<file path="config.mk">
export PLATFORM = asap7
export DESIGN_NAME = fconv_arb
export DESIGN_NICKNAME = d
export VERILOG_FILES = /design/src/rtl/svfloat_pkg.sv /design/src/rtl/svfloat_ftoi.sv /design/src/rtl/svfloat_itof.sv /design/src/rtl/svfloat_rr_arb.sv /design/src/rtl/fconv_arb.sv
export SDC_FILE = /design/constraint.sdc
export NUM_CORES = 1
export LEC_CHECK = 0
export BUFFER_PORTS_ARGS = -buffer_cell BUFx2_ASAP7_75t_R
export CAP_MARGIN = 20
export CORE_MARGIN = 1.5
export CORE_UTILIZATION = 50
export CORNER = BC
export CTS_CLUSTER_DIAMETER = 20
export DETAILED_ROUTE_END_ITERATION = 8
export GPL_ROUTABILITY_DRIVEN = 0
export PLACE_DENSITY = 0.73
export SLEW_MARGIN = 20
export SYNTH_ARGS = -nofsm -noshare
export SYNTH_HDL_FRONTEND = slang
export SYNTH_SLANG_ARGS = --single-unit
</file>
<file path="constraint.sdc">
# times in ps, capacitances in fF
create_clock -name clk -period 553 [get_ports clk]
set_input_delay 55.3 -clock clk [delete_from_list [all_inputs] [get_ports clk]]
set_output_delay 55.3 -clock clk [all_outputs]
set_load 1 [all_outputs]
</file>
<file path="src/rtl/svfloat_pkg.sv">
// Shared floating-point types, converter opcodes and format helpers.
package svfloat;

  typedef struct packed {
    logic       sign;
    logic [4:0] exp;
    logic [9:0] man;
  } float16;

  typedef struct packed {
    logic        sign;
    logic [7:0]  exp;
    logic [22:0] man;
  } float32;

  typedef struct packed {
    logic        sign;
    logic [10:0] exp;
    logic [51:0] man;
  } float64;

  typedef enum logic {
    ITOF = 1'b0,
    FTOI = 1'b1
  } conv_op_t;

  typedef enum logic [1:0] {
    IDLE = 2'd0,
    CONV = 2'd1,
    RESP = 2'd2
  } fconv_state_t;

  // Exponent field width for a packed IEEE format of the given total width.
  function automatic int exp_bits(input int fw);
    return (fw == 16) ? 5 : (fw == 64) ? 11 : 8;
  endfunction

endpackage

</file>
<file path="src/rtl/svfloat_ftoi.sv">
// Float to fixed-point integer, truncating toward zero; NaN saturates to
// the maximum value, out-of-range values clamp to the nearest limit.
module svfloat_ftoi import svfloat::*; #(
  parameter int fw    = 32,
  parameter int width = 32,
  parameter int frac  = 0
) (
  input  logic [fw-1:0]    f,
  input  logic             is_signed,
  output logic [width-1:0] q
);

  localparam int EW = exp_bits(fw);
  localparam int MW = fw - 1 - EW;
  localparam int LW = width + MW + 2;
  localparam logic signed [15:0] BIAS = 16'((1 << (EW - 1)) - 1);
  localparam logic [width+1:0] UMAX = {2'b00, {width{1'b1}}};
  localparam logic [width+1:0] SMAX = {3'b000, {(width-1){1'b1}}};
  localparam logic [width+1:0] SMIN = {2'b00, 1'b1, {(width-1){1'b0}}};

  logic               sgn;
  logic [EW-1:0]      ex;
  logic [MW-1:0]      mn;
  logic               is_nan;
  logic               big;
  logic signed [15:0] sh;
  logic [width+1:0]   mag;

  always_comb begin
    {sgn, ex, mn} = f;
    is_nan = (&ex) & (|mn);
    big    = &ex;
    sh     = $signed({{(16-EW){1'b0}}, ex}) - BIAS + 16'(frac);
    mag    = '0;
    if (ex == '0 || sh < 16'sd0) mag = '0;
    else if (sh > 16'(width))    big = 1'b1;
    else mag = (width+2)'((LW'({1'b1, mn}) << sh[7:0]) >> MW);

    if (is_nan) begin
      q = is_signed ? SMAX[width-1:0] : UMAX[width-1:0];
    end else if (is_signed) begin
      if (sgn) q = (big || mag > SMIN) ? SMIN[width-1:0] : (~mag[width-1:0]) + width'(1);
      else     q = (big || mag > SMAX) ? SMAX[width-1:0] : mag[width-1:0];
    end else begin
      if (sgn) q = '0;
      else     q = (big || mag > UMAX) ? UMAX[width-1:0] : mag[width-1:0];
    end
  end

endmodule

</file>
<file path="src/rtl/svfloat_itof.sv">
// Fixed-point integer to float, round-to-nearest-even; results below the
// normal range flush to zero, results above it become infinity.
module svfloat_itof import svfloat::*; #(
  parameter int fw    = 32,
  parameter int width = 32,
  parameter int frac  = 0
) (
  input  logic [width-1:0] a,
  input  logic             is_signed,
  output logic [fw-1:0]    f
);

  localparam int EW = exp_bits(fw);
  localparam int MW = fw - 1 - EW;
  localparam int XW = width + MW;
  localparam logic signed [15:0] BIAS = 16'((1 << (EW - 1)) - 1);
  localparam logic signed [15:0] EMAX = 16'((1 << EW) - 1);

  logic                sgn;
  logic [width-1:0]    mag;
  logic [7:0]          lz;
  logic [XW-1:0]       ext;
  logic [MW-1:0]       man;
  logic                guard;
  logic                sticky;
  logic                rnd;
  logic signed [15:0]  e;
  logic [EW+MW-1:0]    em;

  always_comb begin
    sgn = is_signed & a[width-1];
    mag = sgn ? (~a) + width'(1) : a;
    lz  = 8'(width);
    for (int i = 0; i < width; i++) if (mag[i]) lz = 8'(width - 1 - i);
    // normalised magnitude with the implicit leading one dropped
    ext    = XW'({mag << lz, {(MW+1){1'b0}}});
    man    = ext[XW-1 -: MW];
    guard  = ext[width-1];
    sticky = |ext[width-2:0];
    rnd    = guard & (sticky | man[0]);
    e      = BIAS + 16'(width - 1 - frac) - 16'(lz);
    // a mantissa carry from rounding bumps the exponent naturally
    em     = {e[EW-1:0], man} + (EW+MW)'(rnd);
    if (mag == '0 || e <= 16'sd0) f = '0;
    else if (e >= EMAX)           f = {sgn, {EW{1'b1}}, {MW{1'b0}}};
    else                          f = {sgn, em};
  end

endmodule

</file>
<file path="src/rtl/svfloat_rr_arb.sv">
// Round-robin arbiter: the search starts one past the last granted index.
module svfloat_rr_arb #(
  parameter int n = 2,
  localparam int LW = $clog2(n)
) (
  input  logic [n-1:0]  req,
  input  logic [LW-1:0] last,
  output logic [n-1:0]  gnt
);

  logic [LW:0] cand;
  logic        found;

  always_comb begin
    gnt   = '0;
    found = 1'b0;
    cand  = '0;
    for (int i = 1; i <= n; i++) begin
      cand = {1'b0, last} + (LW+1)'(i);
      if (cand >= (LW+1)'(n)) cand = cand - (LW+1)'(n);
      if (!found && req[cand[LW-1:0]]) begin
        gnt[cand[LW-1:0]] = 1'b1;
        found             = 1'b1;
      end
    end
  end

endmodule

</file>
<file path="src/rtl/fconv_arb.sv">
// Shared int<->float converter time-multiplexed between nreq requesters
// with round-robin arbitration and a held response register.
module fconv_arb import svfloat::*; #(
  parameter type float = svfloat::float32,
  parameter int  width = 32,
  parameter int  frac  = 0,
  parameter int  nreq  = 2,
  localparam int FW = $bits(float),
  localparam int DW = (width > FW) ? width : FW,
  localparam int IW = $clog2(nreq)
) (
  input  logic                     clk,
  input  logic                     rst,
  input  logic [nreq-1:0]          req_valid,
  output logic [nreq-1:0]          req_ready,
  input  logic [nreq-1:0]          req_op,
  input  logic [nreq-1:0]          req_signed,
  input  logic [nreq-1:0][DW-1:0]  req_data,
  output logic                     resp_valid,
  input  logic                     resp_ready,
  output logic [IW-1:0]            resp_id,
  output logic [DW-1:0]            resp_data
);

  fconv_state_t     state, state_nx;
  logic [nreq-1:0]  gnt;
  logic [IW-1:0]    gnt_idx;
  logic [IW-1:0]    last_grant;
  logic             accept;

  conv_op_t         opnd_op;
  logic             opnd_signed;
  logic [DW-1:0]    opnd_data;
  logic [IW-1:0]    opnd_id;

  logic [FW-1:0]    itof_f;
  logic [width-1:0] ftoi_q;
  logic [DW-1:0]    res;

  svfloat_rr_arb #(.n(nreq)) u_arb (
    .req  (req_valid),
    .last (last_grant),
    .gnt  (gnt)
  );

  svfloat_itof #(.fw(FW), .width(width), .frac(frac)) u_itof (
    .a         (opnd_data[width-1:0]),
    .is_signed (opnd_signed),
    .f         (itof_f)
  );

  svfloat_ftoi #(.fw(FW), .width(width), .frac(frac)) u_ftoi (
    .f         (opnd_data[FW-1:0]),
    .is_signed (opnd_signed),
    .q         (ftoi_q)
  );

  always_comb begin
    gnt_idx = '0;
    for (int i = 0; i < nreq; i++) if (gnt[i]) gnt_idx = IW'(i);
  end

  always_comb begin
    state_nx = state;
    accept   = 1'b0;
    case (state)
      IDLE: if (|req_valid) begin
        accept   = 1'b1;
        state_nx = CONV;
      end
      CONV: state_nx = RESP;
      RESP: if (resp_ready) begin
        if (|req_valid) begin
          accept   = 1'b1;
          state_nx = CONV;
        end else begin
          state_nx = IDLE;
        end
      end
      default: state_nx = IDLE;
    endcase
    if (rst) accept = 1'b0;
    req_ready = accept ? gnt : '0;
  end

  always_comb begin
    res = '0;
    if (opnd_op == ITOF) res[FW-1:0]    = itof_f;
    else                 res[width-1:0] = ftoi_q;
  end

  assign resp_valid = (state == RESP);

  // p0: operand capture on accept; p1: converter result into response register
  always_ff @(posedge clk) begin
    if (rst) begin
      state       <= IDLE;
      last_grant  <= IW'(nreq - 1);
      opnd_op     <= ITOF;
      opnd_signed <= 1'b0;
      opnd_data   <= '0;
      opnd_id     <= '0;
      resp_id     <= '0;
      resp_data   <= '0;
    end else begin
      state <= state_nx;
      if (accept) begin
        last_grant  <= gnt_idx;
        opnd_op     <= conv_op_t'(req_op[gnt_idx]);
        opnd_signed <= req_signed[gnt_idx];
        opnd_data   <= req_data[gnt_idx];
        opnd_id     <= gnt_idx;
      end
      if (state == CONV) begin
        resp_data <= res;
        resp_id   <= opnd_id;
      end
    end
  end

endmodule
</file>
==> results_dict.tcl, run 1 <==
set metrics [dict create \
    finalClockSkew_ps 3.84 \
    viasPerCell 8.92 \
    core.rowCount 70 \
    cpLargestDelayFamily "simple AND/OR/NAND/NOR gates" \
    timing.setup.tns_ps 0 \
    final_core_util_pct 54.0 \
    yosys.area.top_type "DFFHQNx1" \
    power.share.clock_pct 8.6 \
    postSynth.asyncResetShare_pct 0 \
    insertion_delay_ps 50 \
    post-synth-top-count-cell "AND2x2" \
    root_buffer "BUFx4" \
    first_global_vias 13756 \
    fp.coreArea_sq_um 359 \
    cts_buffer_depth 2 \
    sequential_standard_cell_area_sq_um 20.7 \
    holdCritPathClass "in2reg" \
    syn_area_sq_um 182 \
    cap_violations 0 \
    required_ps 594 \
    route.final.wire_length_microns 4960 \
    worst_hold_slack_ps 25.3 \
    die-area_sq_um 486 \
    pwr_total_uw 1710 \
    worst_setup_path_start_kind "flip-flop" \
    timing.final.setup_violations 0 \
    clock_sink_count 71 \
    synthesis.nets 1695 \
    synthTopCellsByArea "DFFHQNx1 11%, OA211x2 8.0%, AND2x2 7.9%" \
    syn_avg_cell_area_sq_um 0.112 \
    drt_iter0_markers 417 \
    cp_slowest_stage_delay_ps 41 \
    timing.critical_path.to_type "flip-flop" \
    power_density_nw_per_um2 8810 \
    initial_util_pct 50.5 \
    drv_slew 0 \
    port_buffers 108 \
    grt_max_degree 41 \
    fraction_of_post_synthesis_cell_area_in_the_top_cell_type_by_area_pct 11.4 \
    p_leak_uw 0.132 \
    max_slew_margin_pct 38.5 \
    die-height_microns 22.1 \
    ant_nets 0 \
    p_switching_uw 779 \
    worst_pin_slew_ps 197 \
    synth_flop_cell "DFFHQNx1" \
    drt-pass1-iter-count 4 \
    path_max_fanout 21 \
    crit_slowest_cell "DFFHQNx1" \
    tritoncts.num_buffers 9 \
    setup.reg_to_reg.worst_slack_ps 13 \
    wire_length_of_the_first_global_routing_pass_microns 7450 \
    sequential_group_share_of_total_power_pct 14.5 \
    fp.dieW_microns 22.1 \
    route.vias.total 16351 \
    boundaryPins 109 \
    path_class "reg2reg" \
    grt-ovfl-total 0 \
    power.combinational.fraction_pct 76.9 \
    routed_wire_length_per_instance_microns 2.71 \
    insertedDiodeCount 0 \
    layout-area-overhead-vs-synth_pct 6.76 \
    p_sw_share_pct 45.6 \
    outcome "finished, final reports clean" \
    synth_commonest_cells "165 x AND2x2, 137 x AO21x1, 136 x BUFx2" \
    grt.total_usage_pct 11.8 \
    synth.lib_cells_used.distinct 46 \
    drc 0 \
    final.setup.worst_slack_ps 13.0 \
    n_fill_cell 1913 \
    post_synth_inst_count 1622 \
    pre_cts_slack_ps 1.47 \
    internal-power_uw 929 \
    tritoncts_clock_tree "done" \
    worstPathArrival_ps 581 \
    final_hold_viol_count 0 \
    yosys_warnings 1 \
    unrepaired_setup_endpoints_after_global_routing "false" \
    postCtsHoldBufs 0 \
    layout-drive-gt1-share_pct 46.4 \
    synth-seq-cells 71 \
    crit_buf_inv 2 \
    cts-htree-levels 3 \
    clock.fmax_mhz 1850 \
    crit_chain "AND4x1 > BUFx6f > AND2x2 > AND5x1 > AND5x1 > OA21x2 > NOR2x1 > AOI22x1 > OAI21x1 > BUFx6f > AO211x2 > AO21x1 > AOI221x1 > AND5x2 > AND4x2 > AND4x2 > XOR2x1 > OA211x2 > OA21x2" \
    timing.final.crit_share_pct 97.7 \
    clk_transition_reported_paths_ps 17 \
    max-vdd-ir-drop_mv 2.50 \
    design.final.nets 1762 \
    seq_area_frac_synth_pct 11.4 \
    dp_hpwl_microns 4030 \
    min_period_ps 540 \
    multi_input_comb_area_sq_um 147 \
]
[worst paths after layout]
kind / startpoint / end / depth (start not counted)
worst max-delay path: opnd_data[2] / resp_data[20] / 19
worst min-delay path: resp_ready / state[1] / 3
worst max register to register: opnd_data[2] / resp_data[20] / 19
worst min register to register: last_grant / last_grant / 1
[stage by stage]
stage,std cells,instance area [sq um]
after global placement,1812,191
after CTS,1829,193
final,1833,194
after detailed placement,1814,191
after floorplan,1622,182
after global routing,1833,194
[power by group through the flow]
stage / registers, uW / logic (uW) / clock network (uW)
floorplan: 248 / 1130 / 0
global placement: 253 / 1270 / 0
detailed placement: 254 / 1280 / 0
CTS: 247 / 1280 / 147
global route: 248 / 1350 / 152
finish: 247 / 1310 / 147
[layer usage]
metal  global-route usage, %  wire length, microns
M2                      28.0                  1800
M3                      23.4                  2390
M4                      4.02                   684
M5                      1.60                    87
M6                    0.0893                     3
M7                    0.0580                     2
[registers in the layout, indices dropped and copies added (netlist names)]
register     count
opnd_data       32
resp_data       32
state            2
last_grant       1
opnd_id          1
opnd_op          1
opnd_signed      1
resp_id          1
[layout by cell type, fill, tap and decap left out, types with 32 or more instances in the layout]
master	count
AO211x2	44
OAI21x1	51
AOI21x1	39
DFFHQNx1	71
XNOR2x2	43
OR2x2	32
OA21x2	101
OR3x1	84
AND2x2	165
AO221x1	38
BUFx2	108
BUFx3	83
AND3x1	88
AO21x1	137
OA211x2	125
NOR2x1	40
INVx1	85
NAND2x1	109
[worst min-delay path, stage by stage]
cell and delay [ps]:
BUFx2 11, OR3x1 13, AOI21x1 7
[area by class of cell]
| class | instances | area share, % |
|---|---|---|
| flip-flops and latches | 71 | 10.7 |
| clock inverters | 4 | 0.165 |
| clock buffers | 11 | 0.760 |
| inverters | 85 | 1.92 |
| repair buffers | 203 | 8.75 |
| multi-input cells | 1319 | 75.6 |
| well taps | 140 | 2.11 |
[kinds of logic after synthesis]
| family | Yosys count | share of synthesized area [%] |
|---|---|---|
| and+or+nand+nor | 631 | 32.4 |
| buffers and inverters | 232 | 8.15 |
| DFF | 71 | 11.4 |
| AOI/OAI and AO/OA | 618 | 41.8 |
| xor gates and xnor gates | 70 | 6.22 |
[repair_timing]
| action | CTS | global route |
|---|---|---|
| endpoints found under the setup margin | 0 | 12 |
| endpoints found under the hold margin | 0 | 0 |
| setup buffers | 0 | 1 |
| resized for setup | 0 | 20 |
No activity file was read; power rests on OpenSTA's default activity.
==> inputs of run 2 (changes only) <==
CTS_BUF_LIST = BUFx8_ASAP7_75t_R   (was unset)
==> results_dict.tcl, run 2 (synthesized netlist as in run 1, its figures left out) <==
set metrics [dict create \
    timing.rr.end "resp_data[24]" \
    sequential_standard_cell_area_sq_um 20.7 \
    power_density_nw_per_um2 8900 \
    grt_util_m2_pct 28.0 \
    max_slew_margin_pct 41.8 \
    drc 0 \
    critPathLaunch "opnd_data[23]" \
    power.share.clock_pct 9.6 \
    internal-power_uw 945 \
    grt-ovfl-total 0 \
    finalClockSkew_ps 2.96 \
    route.final.wire_length_microns 4980 \
    insertedDiodeCount 0 \
    n_fill_cell 1912 \
    drv_slew 0 \
    clk_transition_reported_paths_ps 12 \
    sequential_group_share_of_total_power_pct 14.4 \
    drt_iter0_markers 505 \
    root_buffer "BUFx8" \
    critical_path.endpoint "resp_data[24]" \
    worst_pin_slew_ps 186 \
    p_sw_share_pct 45.3 \
    grt_max_degree 41 \
    core.rowCount 70 \
    required_ps 588 \
    port_buffers 108 \
    worst_setup_path_start_kind "flip-flop" \
    worstPathArrival_ps 577 \
    tritoncts_clock_tree "done" \
    grt_util_m3_pct 23.5 \
    insertion_delay_ps 44 \
    final_hold_viol_count 0 \
    clock_sink_count 71 \
    min_period_ps 541 \
    tritoncts.num_buffers 9 \
    design.final.nets 1762 \
    path_max_fanout 19 \
    routed_wire_length_per_instance_microns 2.71 \
    dp_hpwl_microns 4030 \
    viasPerCell 8.93 \
    unrepaired_setup_endpoints_after_global_routing "false" \
    timing.final.setup_violations 0 \
    ant_nets 0 \
    fp.coreArea_sq_um 359 \
    initial_util_pct 50.5 \
    p_leak_uw 0.132 \
    setup.reg_to_reg.worst_slack_ps 12 \
    worst_hold_slack_ps 33.4 \
    outcome "finished, final reports clean" \
    timing.critical_path.to_type "flip-flop" \
    route.vias.total 16364 \
    max-vdd-ir-drop_mv 2.89 \
    p_switching_uw 782 \
    cts-htree-levels 3 \
    reg2reg_depth 17 \
    fp.dieW_microns 22.1 \
    cts_buffer_depth 2 \
    clock.fmax_mhz 1850 \
    die-area_sq_um 486 \
    boundaryPins 109 \
    holdCritPathClass "in2reg" \
    timing.final.crit_share_pct 97.9 \
    most-common-layout-cells "165 x AND2x2, 137 x AO21x1, 125 x OA211x2, 110 x NAND2x1, 108 x BUFx2" \
    drt-pass1-iter-count 5 \
    path_class "reg2reg" \
    die-height_microns 22.1 \
    timing.setup.tns_ps 0 \
    gr-usage-m4_pct 3.92 \
    grt.busiest_layer "M2" \
    mostFrequentLayoutCell "AND2x2" \
    layout-drive-gt1-share_pct 46.4 \
    postCtsHoldBufs 0 \
    worst_r2r_startpoint "opnd_data[23]" \
    grt.total_usage_pct 11.8 \
    wire_length_of_the_first_global_routing_pass_microns 7470 \
    layout-area-overhead-vs-synth_pct 6.93 \
    biggestRegsByFlops "opnd_data: 32 flops, resp_data: 32 flops, state: 2 flops" \
    cap_violations 0 \
    multi_input_comb_area_sq_um 147 \
    first_global_vias 13761 \
    power.combinational.fraction_pct 76.1 \
]
run 2: final cells by class:
class / instances / share of cell area [%]
flip-flops and latches: 71 / 10.7
multi-input cells: 1319 / 75.5
well taps: 140 / 2.10
inverters: 85 / 1.91
repair buffers: 203 / 8.73
clock buffers: 10 / 0.901
clock inverters: 5 / 0.210
run 2: power by group through the flow:
| stage | Clock [uW] | Sequential (uW) | Combinational (uW) |
|---|---|---|---|
| after floorplan | 0 | 248 | 1130 |
| after global placement | 0 | 253 | 1270 |
| after detailed placement | 0 | 254 | 1280 |
| after CTS | 165 | 248 | 1280 |
| after global routing | 171 | 250 | 1350 |
| final | 165 | 248 | 1310 |
run 2: critical path, cell delays in order (launching register included):
cell,delay (ps)
DFFHQNx1,55
BUFx3,31
OR3x1,38
AND2x2,41
AO21x1,28
AND3x1,19
OA31x2,19
OA211x2,30
AOI211x1,12
AND5x1,36
AND4x1,35
NAND2x1,11
OR4x1,34
OR3x1,26
NAND2x1,35
AO221x1,38
AO32x1,20
OA21x2,15
run 2: what timing repair did:
| action | CTS | global route |
|---|---|---|
| setup buffers | 0 | 1 |
| endpoints found under the setup margin | 0 | 12 |
| gates resized for setup | 0 | 19 |
run 2: worst min-delay path by stage:
stage | cells after the start | slack (ps) | from | end
floorplan | 1 | 38 | last_grant | last_grant
CTS | 3 | 32 | resp_ready | state[1]
detailed placement | 1 | 40 | last_grant | last_grant
global route | 3 | 34 | resp_ready | state[1]
global placement | 1 | 39 | last_grant | last_grant
finish | 3 | 33 | resp_ready | state[1]
run 2: through the flow:
stage	util (%)	total power, uW	std cells	instance area, sq um	worst slack, ps
finish	54.0	1730	1833	194	11.6
global route	54.0	1770	1833	194	0.0744
CTS	53.8	1700	1829	193	6.06
detailed placement	53.2	1540	1814	191	1.47
global placement	53.0	1530	1812	191	9.88
floorplan	-	1370	1622	182	11.6
run 2: routing by layer:
layer	wire, microns	up-vias
M7	2	-
M4	694	99
M3	2400	1321
M1	-	6147
M5	78	6
M6	6	2
M2	1790	8789
